$ cat config.mk
export PLATFORM = asap7
export DESIGN_NAME = sc_road_scroller
export DESIGN_NICKNAME = d
export VERILOG_FILES = /design/src/rtl/sc_road_pkg.sv /design/src/rtl/sc_road_lfsr.sv /design/src/rtl/sc_road_scroller.sv
export SDC_FILE = /design/constraint.sdc
export NUM_CORES = 1
export LEC_CHECK = 0
export BUFFER_PORTS_ARGS = -buffer_cell BUFx2_ASAP7_75t_R
export CELL_PAD_IN_SITES_DETAIL_PLACEMENT = 0
export CELL_PAD_IN_SITES_GLOBAL_PLACEMENT = 1
export CORE_MARGIN = 1.2
export CORE_UTILIZATION = 35
export CORNER = BC
export DETAILED_ROUTE_END_ITERATION = 12
export GPL_TIMING_DRIVEN = 0
export PLACE_DENSITY = 0.73
export SLEW_MARGIN = 25
export SYNTH_ARGS = -nofsm -noshare
export SYNTH_HDL_FRONTEND = slang
export SYNTH_SLANG_ARGS = --single-unit
$ cat constraint.sdc
# times in ps, capacitances in fF
create_clock -name SC_RoadSCROLL_CLOCK_50 -period 340 [get_ports SC_RoadSCROLL_CLOCK_50]
set_input_delay 102 -clock SC_RoadSCROLL_CLOCK_50 [delete_from_list [all_inputs] [get_ports SC_RoadSCROLL_CLOCK_50]]
set_output_delay 102 -clock SC_RoadSCROLL_CLOCK_50 [all_outputs]
set_load 2 [all_outputs]
$ cat src/rtl/sc_road_pkg.sv
// -----------------------------------------------------------------------------
// sc_road_pkg
// Shared definitions for the RoadFighter road-matrix scroller:
//   - state_t            : scroller state machine encoding (IDLE, SCROLL, CRASH)
//   - LFSR_WIDTH         : obstacle generator LFSR width (16)
//   - LFSR_TAP_MASK      : feedback taps for x^16+x^14+x^13+x^11+1
//                          (fb = l[0]^l[2]^l[3]^l[5], shift right, fb enters at MSB)
//   - LFSR_DEFAULT_SEED  : default non-zero seed 16'hACE1
//   - lfsr_next()        : one Fibonacci step of the LFSR
// -----------------------------------------------------------------------------
package sc_road_pkg;

   typedef enum logic [1:0] {
      IDLE   = 2'd0,
      SCROLL = 2'd1,
      CRASH  = 2'd2
   } state_t;

   localparam int          LFSR_WIDTH        = 16;
   localparam logic [15:0] LFSR_TAP_MASK     = 16'h002D;   // bits 0,2,3,5
   localparam logic [15:0] LFSR_DEFAULT_SEED = 16'hACE1;

   // One step: feedback is the XOR of the tapped bits, inserted at the MSB.
   function automatic logic [15:0] lfsr_next(input logic [15:0] l);
      logic fb;
      fb = ^(l & LFSR_TAP_MASK);
      return {fb, l[15:1]};
   endfunction

endpackage

$ cat src/rtl/sc_road_lfsr.sv
// -----------------------------------------------------------------------------
// sc_road_lfsr
// 16-bit Fibonacci LFSR feeding the obstacle column choice. Only the low
// OUT_W bits are exported; the full state stays inside.
// Ports:
//   i_clk   : clock
//   i_rst   : asynchronous active-high reset (loads SEED)
//   i_load  : synchronous load of SEED (has priority over i_step)
//   i_step  : advance one step
//   o_low   : low OUT_W bits of the current LFSR state
// -----------------------------------------------------------------------------
module sc_road_lfsr
   import sc_road_pkg::*;
#(
   parameter logic [15:0] SEED  = LFSR_DEFAULT_SEED,
   parameter int          OUT_W = 3
)
(
   input  logic             i_clk,
   input  logic             i_rst,
   input  logic             i_load,
   input  logic             i_step,
   output logic [OUT_W-1:0] o_low
);

   logic [15:0] r_lfsr;

   // LFSR state register: seed on reset/load, one step per enable.
   always_ff @(posedge i_clk or posedge i_rst) begin
      if (i_rst) begin
         r_lfsr <= SEED;
      end else if (i_load) begin
         r_lfsr <= SEED;
      end else if (i_step) begin
         r_lfsr <= lfsr_next(r_lfsr);
      end else begin
         r_lfsr <= r_lfsr;
      end
   end

   assign o_low = r_lfsr[OUT_W-1:0];

endmodule

$ cat src/rtl/sc_road_scroller.sv
// -----------------------------------------------------------------------------
// sc_road_scroller
// Scrolls an obstacle matrix down one row per speed tick, inserting a new top
// row from an LFSR-driven generator (GAP_ROWS empty rows between obstacle
// rows). Compares the bottom row with the car column and latches a sticky
// crash flag. All outputs are registered.
//
// Optional feature macro: SC_ROADSCROLL_CARMERGE_EN
//   defined     : matrix output bottom row shows obstacles | car
//   not defined : matrix output shows obstacles only
//   Collision always uses the obstacle-only matrix.
//
// Ports:
//   SC_RoadSCROLL_CLOCK_50        : clock
//   SC_RoadSCROLL_RESET_InHigh    : asynchronous active-high reset
//   SC_RoadSCROLL_clear_InHigh    : synchronous clear to the reset state
//   SC_RoadSCROLL_run_InHigh      : 1 = scroll allowed, 0 = pause
//   SC_RoadSCROLL_tick_InHigh     : one-cycle speed pulse
//   SC_RoadSCROLL_car_InBUS       : one-hot car column on the bottom row
//   SC_RoadSCROLL_matrix_OutBUS   : row r at [r*COLS +: COLS], row 0 on top
//   SC_RoadSCROLL_crash_OutHigh   : sticky crash flag
//   SC_RoadSCROLL_rowcount_OutBUS : rows scrolled since clear, saturating 255
// -----------------------------------------------------------------------------
module sc_road_scroller
   import sc_road_pkg::*;
#(
   parameter int          ROWS      = 8,
   parameter int          COLS      = 8,
   parameter int          GAP_ROWS  = 2,
   parameter logic [15:0] LFSR_SEED = LFSR_DEFAULT_SEED
)
(
   input  logic                 SC_RoadSCROLL_CLOCK_50,
   input  logic                 SC_RoadSCROLL_RESET_InHigh,
   input  logic                 SC_RoadSCROLL_clear_InHigh,
   input  logic                 SC_RoadSCROLL_run_InHigh,
   input  logic                 SC_RoadSCROLL_tick_InHigh,
   input  logic [COLS-1:0]      SC_RoadSCROLL_car_InBUS,
   output logic [ROWS*COLS-1:0] SC_RoadSCROLL_matrix_OutBUS,
   output logic                 SC_RoadSCROLL_crash_OutHigh,
   output logic [7:0]           SC_RoadSCROLL_rowcount_OutBUS
);

   localparam int COL_W = (COLS < 2) ? 1 : $clog2(COLS);
   localparam int GAP_W = (GAP_ROWS < 1) ? 1 : $clog2(GAP_ROWS + 1);
   localparam int MAT_W = ROWS * COLS;

   state_t               r_state;
   logic [MAT_W-1:0]     r_matrix;
   logic                 r_crash;
   logic [7:0]           r_rowcount;
   logic [GAP_W-1:0]     r_gapcnt;

   state_t               w_fsm_nxt;
   state_t               w_state_nxt;
   logic                 w_shift;
   logic                 w_collision;
   logic [COLS-1:0]      w_bottom;
   logic [COLS-1:0]      w_new_row;
   logic [COL_W-1:0]     w_lfsr_col;
   logic [MAT_W-1:0]     w_matrix_nxt;
   logic [7:0]           w_rowcount_nxt;
   logic [GAP_W-1:0]     w_gapcnt_nxt;
   logic                 w_lfsr_load;
   logic                 w_lfsr_step;

   // Collision is judged on the registered obstacle matrix only.
   assign w_bottom    = r_matrix[(ROWS-1)*COLS +: COLS];
   assign w_collision = |(w_bottom & SC_RoadSCROLL_car_InBUS);

   // A clear wins over any shift; the LFSR reloads its seed instead.
   assign w_lfsr_load = SC_RoadSCROLL_clear_InHigh;
   assign w_lfsr_step = w_shift & ~SC_RoadSCROLL_clear_InHigh;

   sc_road_lfsr #(
      .SEED  (LFSR_SEED),
      .OUT_W (COL_W)
   ) u_lfsr (
      .i_clk  (SC_RoadSCROLL_CLOCK_50),
      .i_rst  (SC_RoadSCROLL_RESET_InHigh),
      .i_load (w_lfsr_load),
      .i_step (w_lfsr_step),
      .o_low  (w_lfsr_col)
   );

   // FSM next state and shift request: collision > pause > tick.
   always_comb begin
      w_fsm_nxt = r_state;
      w_shift   = 1'b0;
      case (r_state)
         IDLE: begin
            if (SC_RoadSCROLL_run_InHigh) begin
               w_fsm_nxt = SCROLL;
            end else begin
               w_fsm_nxt = IDLE;
            end
         end
         SCROLL: begin
            if (w_collision) begin
               w_fsm_nxt = CRASH;
            end else if (!SC_RoadSCROLL_run_InHigh) begin
               w_fsm_nxt = IDLE;
            end else begin
               w_fsm_nxt = SCROLL;
               w_shift   = SC_RoadSCROLL_tick_InHigh;
            end
         end
         CRASH: begin
            w_fsm_nxt = CRASH;
         end
         default: begin
            w_fsm_nxt = IDLE;
         end
      endcase
   end

   // New top row: empty while the gap counter runs, else one-hot at the LFSR
   // column taken from the pre-shift LFSR value.
   always_comb begin
      w_new_row    = {COLS{1'b0}};
      w_gapcnt_nxt = r_gapcnt;
      if (r_gapcnt < GAP_W'(GAP_ROWS)) begin
         w_new_row    = {COLS{1'b0}};
         w_gapcnt_nxt = r_gapcnt + GAP_W'(1);
      end else begin
         w_new_row    = COLS'(1) << w_lfsr_col;
         w_gapcnt_nxt = {GAP_W{1'b0}};
      end
   end

   // Datapath next values, with clear overriding everything.
   always_comb begin
      w_state_nxt    = w_fsm_nxt;
      w_matrix_nxt   = r_matrix;
      w_rowcount_nxt = r_rowcount;
      if (SC_RoadSCROLL_clear_InHigh) begin
         w_state_nxt    = IDLE;
         w_matrix_nxt   = {MAT_W{1'b0}};
         w_rowcount_nxt = 8'd0;
      end else if (w_shift) begin
         w_matrix_nxt   = {r_matrix[(ROWS-1)*COLS-1:0], w_new_row};
         w_rowcount_nxt = (r_rowcount == 8'hFF) ? 8'hFF : (r_rowcount + 8'd1);
      end else begin
         w_matrix_nxt   = r_matrix;
         w_rowcount_nxt = r_rowcount;
      end
   end

   // State, matrix, counters and crash flag registers.
   always_ff @(posedge SC_RoadSCROLL_CLOCK_50 or posedge SC_RoadSCROLL_RESET_InHigh) begin
      if (SC_RoadSCROLL_RESET_InHigh) begin
         r_state    <= IDLE;
         r_matrix   <= {MAT_W{1'b0}};
         r_rowcount <= 8'd0;
         r_gapcnt   <= {GAP_W{1'b0}};
         r_crash    <= 1'b0;
      end else begin
         r_state    <= w_state_nxt;
         r_matrix   <= w_matrix_nxt;
         r_rowcount <= w_rowcount_nxt;
         r_crash    <= (w_state_nxt == CRASH);
         if (SC_RoadSCROLL_clear_InHigh) begin
            r_gapcnt <= {GAP_W{1'b0}};
         end else if (w_shift) begin
            r_gapcnt <= w_gapcnt_nxt;
         end else begin
            r_gapcnt <= r_gapcnt;
         end
      end
   end

`ifdef SC_ROADSCROLL_CARMERGE_EN
   logic [MAT_W-1:0] r_disp;
   logic [MAT_W-1:0] w_car_mask;

   // Car sits on the bottom row, which occupies the top bits of the bus.
   assign w_car_mask = {SC_RoadSCROLL_car_InBUS, {((ROWS-1)*COLS){1'b0}}};

   // Display copy of the matrix with the car overlaid.
   always_ff @(posedge SC_RoadSCROLL_CLOCK_50 or posedge SC_RoadSCROLL_RESET_InHigh) begin
      if (SC_RoadSCROLL_RESET_InHigh) begin
         r_disp <= {MAT_W{1'b0}};
      end else if (SC_RoadSCROLL_clear_InHigh) begin
         r_disp <= {MAT_W{1'b0}};
      end else begin
         r_disp <= w_matrix_nxt | w_car_mask;
      end
   end

   assign SC_RoadSCROLL_matrix_OutBUS = r_disp;
`else
   assign SC_RoadSCROLL_matrix_OutBUS = r_matrix;
`endif

   assign SC_RoadSCROLL_crash_OutHigh   = r_crash;
   assign SC_RoadSCROLL_rowcount_OutBUS = r_rowcount;

endmodule

Yosys cells after proc, flatten, opt, wreduce, memory -nomap -nowiden
Index checks and enable logic that the tools add are counted.
{"block": "totals", "register_bits": 93, "in_bits": 13, "out_inout_bits": 73, "wordCells": 40}
{"block": "classes", "add_sub_neg": 2, "magnitude_cmp": 1, "eq_ne": 4, "n_shift": 1, "n_mux": 18, "bitwise": 3, "n_reduce_logical": 5}
{"operator": "$mux W64", "count": 2}
{"operator": "$mux W16", "count": 2}
{"operator": "$mux W8", "count": 4}
{"operator": "$reduce_xor A16 Y1", "count": 1}
{"operator": "$mux W2", "count": 5}
{"operator": "$add A8 B1 Y8 const B", "count": 1}
{"operator": "$and A8 B8 Y8", "count": 1}
{"operator": "$eq A8 B8 Y1 const B", "count": 1}
{"operator": "$reduce_or A8 Y1", "count": 1}
{"operator": "$shl A1 B3 Y8 const A", "count": 1}
{"operator": "$pmux W2 S3", "count": 1}
{"operator": "$eq A2 B2 Y1 const B", "count": 2}
{"operator": "$mux W1", "count": 4}
{"operator": "$reduce_bool A2 Y1", "count": 2}
{"operator": "$add A2 B1 Y2 const B", "count": 1}
{"operator": "$eq A2 B1 Y1 const B", "count": 1}
{"operator": "$logic_not A2 Y1", "count": 1}
{"operator": "$lt A2 B2 Y1 const B", "count": 1}
{"operator": "$and A1 B1 Y1", "count": 1}
{"operator": "$not A1 Y1", "count": 1}

Longest topological paths before layout
{"block": "depth", "depth_word": 7, "mapped_depth": 8, "depth_no_buf": 5}

By module
From an unflattened synthesis, not the netlist that was laid out.
{"block": "hier_totals", "cells_unflattened": 388, "hier_area_um2": 63.029}
{"module": "sc_road_scroller", "n_inst": 1, "cells_each": 311, "area_per_inst_um2": 51.584, "seq_area_each_um2": 28.810}
{"module": "sc_road_lfsr", "n_inst": 1, "cells_each": 77, "area_per_inst_um2": 11.445, "seq_area_each_um2": 6.065}

Worst setup path after synthesis
No wires, ideal clock.
{"block": "synth_timing", "kind": "input-to-reg", "start": "input SC_RoadSCROLL_tick_InHigh", "end": "register r_matrix[0], in the netlist SC_RoadSCROLL_matrix_OutBUS[0]", "setup_ps": 14.9, "arrival_ps": 231.9, "required_time_ps": 325.1, "slack_ps": 93.2, "stages": 6, "path_buffers": 2, "cell_sequence": "AND4x1 -> BUFx2 -> AND2x2 -> AND2x2 -> BUFx4f -> AO32x1"}
{"block": "synth_via", "elab_chain_len": 4}
{"element": "start, declared", "line": "sc_road_scroller.sv:37", "rtl": "input logic SC_RoadSCROLL_tick_InHigh,"}
{"element": "$mux W1", "line": "sc_road_scroller.sv:101", "rtl": "end else if (!SC_RoadSCROLL_run_InHigh) begin"}
{"element": "$mux W1", "line": "sc_road_scroller.sv:99", "rtl": "if (w_collision) begin"}
{"element": "$mux W1", "line": "sc_road_scroller.sv:90", "rtl": "case (r_state)"}
{"element": "$reduce_bool A2 Y1 (no source line)"}
{"element": "end signal, assigned", "line": "sc_road_scroller.sv:153", "rtl": "r_matrix <= {MAT_W{1'b0}};"}
{"element": "end signal, assigned", "line": "sc_road_scroller.sv:159", "rtl": "r_matrix <= w_matrix_nxt;"}
{"element": "end, declared", "line": "sc_road_scroller.sv:49", "rtl": "logic [MAT_W-1:0] r_matrix;"}
Every way passes these cells.
A chain may end at the register's enable or synchronous reset.

Final worst setup path
{"block": "layout_timing", "start": "register r_rowcount[0], in the netlist SC_RoadSCROLL_rowcount_OutBUS[0]", "end": "output SC_RoadSCROLL_rowcount_OutBUS[0]"}
{"element": "start, declared", "line": "sc_road_scroller.sv:51", "rtl": "logic [7:0] r_rowcount;"}
{"element": "start signal, assigned", "line": "sc_road_scroller.sv:160", "rtl": "r_rowcount <= w_rowcount_nxt;"}
{"element": "end, declared", "line": "sc_road_scroller.sv:41", "rtl": "output logic [7:0] SC_RoadSCROLL_rowcount_OutBUS"}
No word-level cell between the ends.

==> flow_summary_export.csv <==
group,metric,value,unit
sta,finalCritPeriodShare,73.0,%
pwr,power.density,7700,mW/mm²
cts,clock-sinks,92,
routing,drt_first_pass_iters,3,
sta,setup_tns,0,ps
cells_and_area,n_antenna_cell,0,
placement,place_inst,616,
sta,hold_viol_final,0,
setup_path,critPathBufInv,2,
sta,fin_ws,91.8,ps
synth,async_flop_share,100,%
grt,grt_util_m4,2.12,%
synth,syn_area,58.9,µm²
cts,clk_latency,49,ps
floorplan,core-area,164,µm²
pwr,p_switching,0.172,mW
job,maxCapViolations,0,
setup_path,worstPathRequired,238,ps
cells_and_area,instances_no_fill,634,
floorplan,start_util,35.9,%
cts,htreeDepth,3,
grt,busiest_layer,"M2",
synth,yosysSeqAreaShare,59.3,%
pwr,intPower,0.402,mW
cells_and_area,fill_cells,828,
grt,grt_max_degree,93,
pwr,power_frac_comb,8.8,%
setup_path,path_delay_family,"flip-flops",
routing,drtIter0Drc,98,
synth,synth_cells,347,
floorplan,dieArea,236,µm²
routing,wl_per_cell,2.07,µm
synth,ys_warn_count,1,
cts,cts_inserted_buffers,9,
placement,place.gp.congestion,0.540,
setup_path,cpPeakStageDelay,58,ps
sta,skew,3.45,ps
placement,post-dp-hpwl,980,µm
cts,cts_resized,0,
sta,fin_crit,248,ps
grt,grt_pass1_vias,3901,
grt,grt_use_m2,15.4,%
setup_path,crit_path_end,"SC_RoadSCROLL_rowcount_OutBUS[0]",
pwr,switching_share,29.9,%
grt,gr-total-overflow,0,
placement,pre_cts_ws,65.6,ps
routing,routed_wl,1310,µm
cts,cts_setup_buffers,0,
setup_path,arrival,146,ps
setup_path,end_kind,"output port",
setup_path,startpoint_type,"flop",
cells_and_area,drive_gt1_share,29.1,%
floorplan,dieWidth,15.4,µm
cells_and_area,layout_common_cells,"BUFx2, DFFASRHQNx1, TIEHIx1, INVx1, AO32x1",
sta,max_freq,4030,MHz
synth,synth.distinct_cells,30,
sta,relSlewSlack,81.5,%
setup_path,path_max_fanout,6,
grt,use_m3,14.5,%
floorplan,die_h,15.4,µm
setup_path,reg2reg_from,"r_state[0]",
placement,post_dp_cell_area,71.7,µm²
cells_and_area,final_area,74.5,µm²
hold_path,min_path_type,"flop to flop",
routing,drc,0,
cts,cts_tree,"built",
sta,setup_viol,0,
floorplan,rows,47,
cells_and_area,final_common_cell,"BUFx2",
setup_path,r2r_cells,7,
synth,ys_ff_latch,92,
sta,rsz0062_at_grt,"no",
sta,drv_slew,0,
run_status,status,"finished clean",
setup_path,worstSetupPathType,"flop to output port",
grt,track_usage,6.98,%
sta,worst_pin_slew,59.4,ps
cts,clk_path_buf_depth,2,
synth,ys.flop_type,"DFFASRHQNx1",
routing,ant_nets,0,
setup_path,ff2ff_setup_slack,115,ps
pwr,p_leak,34.4,nW
floorplan,io_pins,86,
setup_path,worstSetupStartpoint,"SC_RoadSCROLL_rowcount_OutBUS[0]",
routing,vias_per_cell,6.65,
pwr,ir_drop,0.00205,V
routing,via_count,4218,
setup_path,crit_cells,2,
pwr,clkPwrFrac,50.0,%
setup_path,crit_slowest_cell,"DFFASRHQNx1",
grt,grt_pass1_wl,2060,µm
cts,clkTransAtPathRegs,20,ps
synth,synth.avg_cell_area,0.170,µm²
cts,postCtsHoldBufs,0,
cells_and_area,num-nets-final,548,
setup_path,regToRegEndpoint,"SC_RoadSCROLL_matrix_OutBUS[0]",
pwr,power_frac_seq,41.1,%
cts,cts-root-buf,"BUFx4",
placement,portBuffers,84,
cells_and_area,area_delta_synth_final,26.5,%
setup_path,cp_cell_sequence,"INVx1 -> BUFx2",
[cell families (layout without fill, tap and decap cells)]
kind of cell / Yosys count / count (layout) / synth area share, %
AO/OA/AOI/OAI: 107 / 107 / 22.4
flip-flops: 92 / 92 / 59.3
XOR/XNOR: 3 / 3 / 0.817
buffers and inverters: 111 / 213 / 11.9
AND/OR/NAND/NOR: 33 / 33 / 5.55
other: 1 / 92 / 0.0743
[layer usage]
layer	routed length, µm	vias to the layer above	part of all wire (%)
M1	-	1514	-
M2	490	2411	37
M4	105	53	8.0
M3	682	240	52
M7	0	-	0
M5	36	0	2.7
M6	0	0	0
[cell type report]
class	count	area (µm²)	share of cell area [%]
multi-input combinational	143	17.0	22.8
clock inverter	1	0.102	0.137
clock buffer	15	2.00	2.68
tie	92	4.02	5.40
inverter	83	3.83	5.15
buffer	28	3.18	4.27
sequential	92	34.9	46.8
timing repair buffer	86	6.77	9.08
tap	94	2.74	3.68
[worst min path at each step]
stage	start	to	slack [ps]	depth (start not counted)
finish	u_lfsr.r_lfsr[10]	u_lfsr.r_lfsr[9]	39	1
global route	u_lfsr.r_lfsr[8]	u_lfsr.r_lfsr[7]	40	1
CTS	u_lfsr.r_lfsr[8]	u_lfsr.r_lfsr[7]	39	1
detailed placement	u_lfsr.r_lfsr[12]	u_lfsr.r_lfsr[11]	41	1
global placement	u_lfsr.r_lfsr[15]	u_lfsr.r_lfsr[15]	40	1
floorplan	u_lfsr.r_lfsr[15]	u_lfsr.r_lfsr[15]	39	1
[through the flow]
| stage | hold slack [ps] | utilization, % | total power [mW] |
|---|---|---|---|
| 2_1_floorplan | 38.8 | - | 0.282 |
| 6_report | 39.1 | 45.5 | 0.574 |
| 3_3_place_gp | 40.1 | 43.8 | 0.290 |
| 5_1_grt | 40.0 | 45.5 | 0.592 |
| 4_1_cts | 39.0 | 45.1 | 0.575 |
| 3_5_place_dp | 40.5 | 43.8 | 0.291 |
[synth_stat cells (4+ instances only)]
| cell type | number | share of area (%) |
|---|---|---|
| AO22x1 | 4 | 0.89 |
| INVx3 | 4 | 0.50 |
| OA21x2 | 6 | 1.0 |
| NOR2x1 | 5 | 0.74 |
| NAND2x1 | 4 | 0.59 |
| AND4x1 | 5 | 0.87 |
| AND2x2 | 6 | 0.89 |
| INVx1 | 75 | 5.6 |
| DFFASRHQNx1 | 92 | 59 |
| INVx2 | 4 | 0.40 |
| OR4x1 | 5 | 0.87 |
| BUFx2 | 20 | 2.5 |
| AOI22x1 | 12 | 3.0 |
| BUFx12f | 5 | 2.2 |
| AOI211x1 | 4 | 1.2 |
| AO32x1 | 65 | 13 |
| OAI22x1 | 8 | 2.0 |
| AO21x1 | 5 | 0.74 |
[power by group through the flow]
stage	logic, mW	clock network, mW	registers [mW]
after CTS	0.0472	0.291	0.236
after global routing	0.0537	0.302	0.236
final	0.0506	0.287	0.236
after detailed placement	0.0470	0	0.244
after global placement	0.0466	0	0.244
after floorplan	0.0385	0	0.243
[registers in the layout, indices dropped and copies added (netlist names)]
name,flops
SC_RoadSCROLL_crash_OutHigh,1
SC_RoadSCROLL_matrix_OutBUS,64
SC_RoadSCROLL_rowcount_OutBUS,8
r_gapcnt,2
r_state,1
u_lfsr.r_lfsr,16
[worst register-to-register path, stage by stage (launching register included)]
cell         delay, ps
DFFASRHQNx1         49
INVx1               16
AND4x1              23
BUFx2               22
AND2x2              27
AND2x2              27
BUFx4f              25
AO32x1              23
No activity file was read; power rests on OpenSTA's default activity.
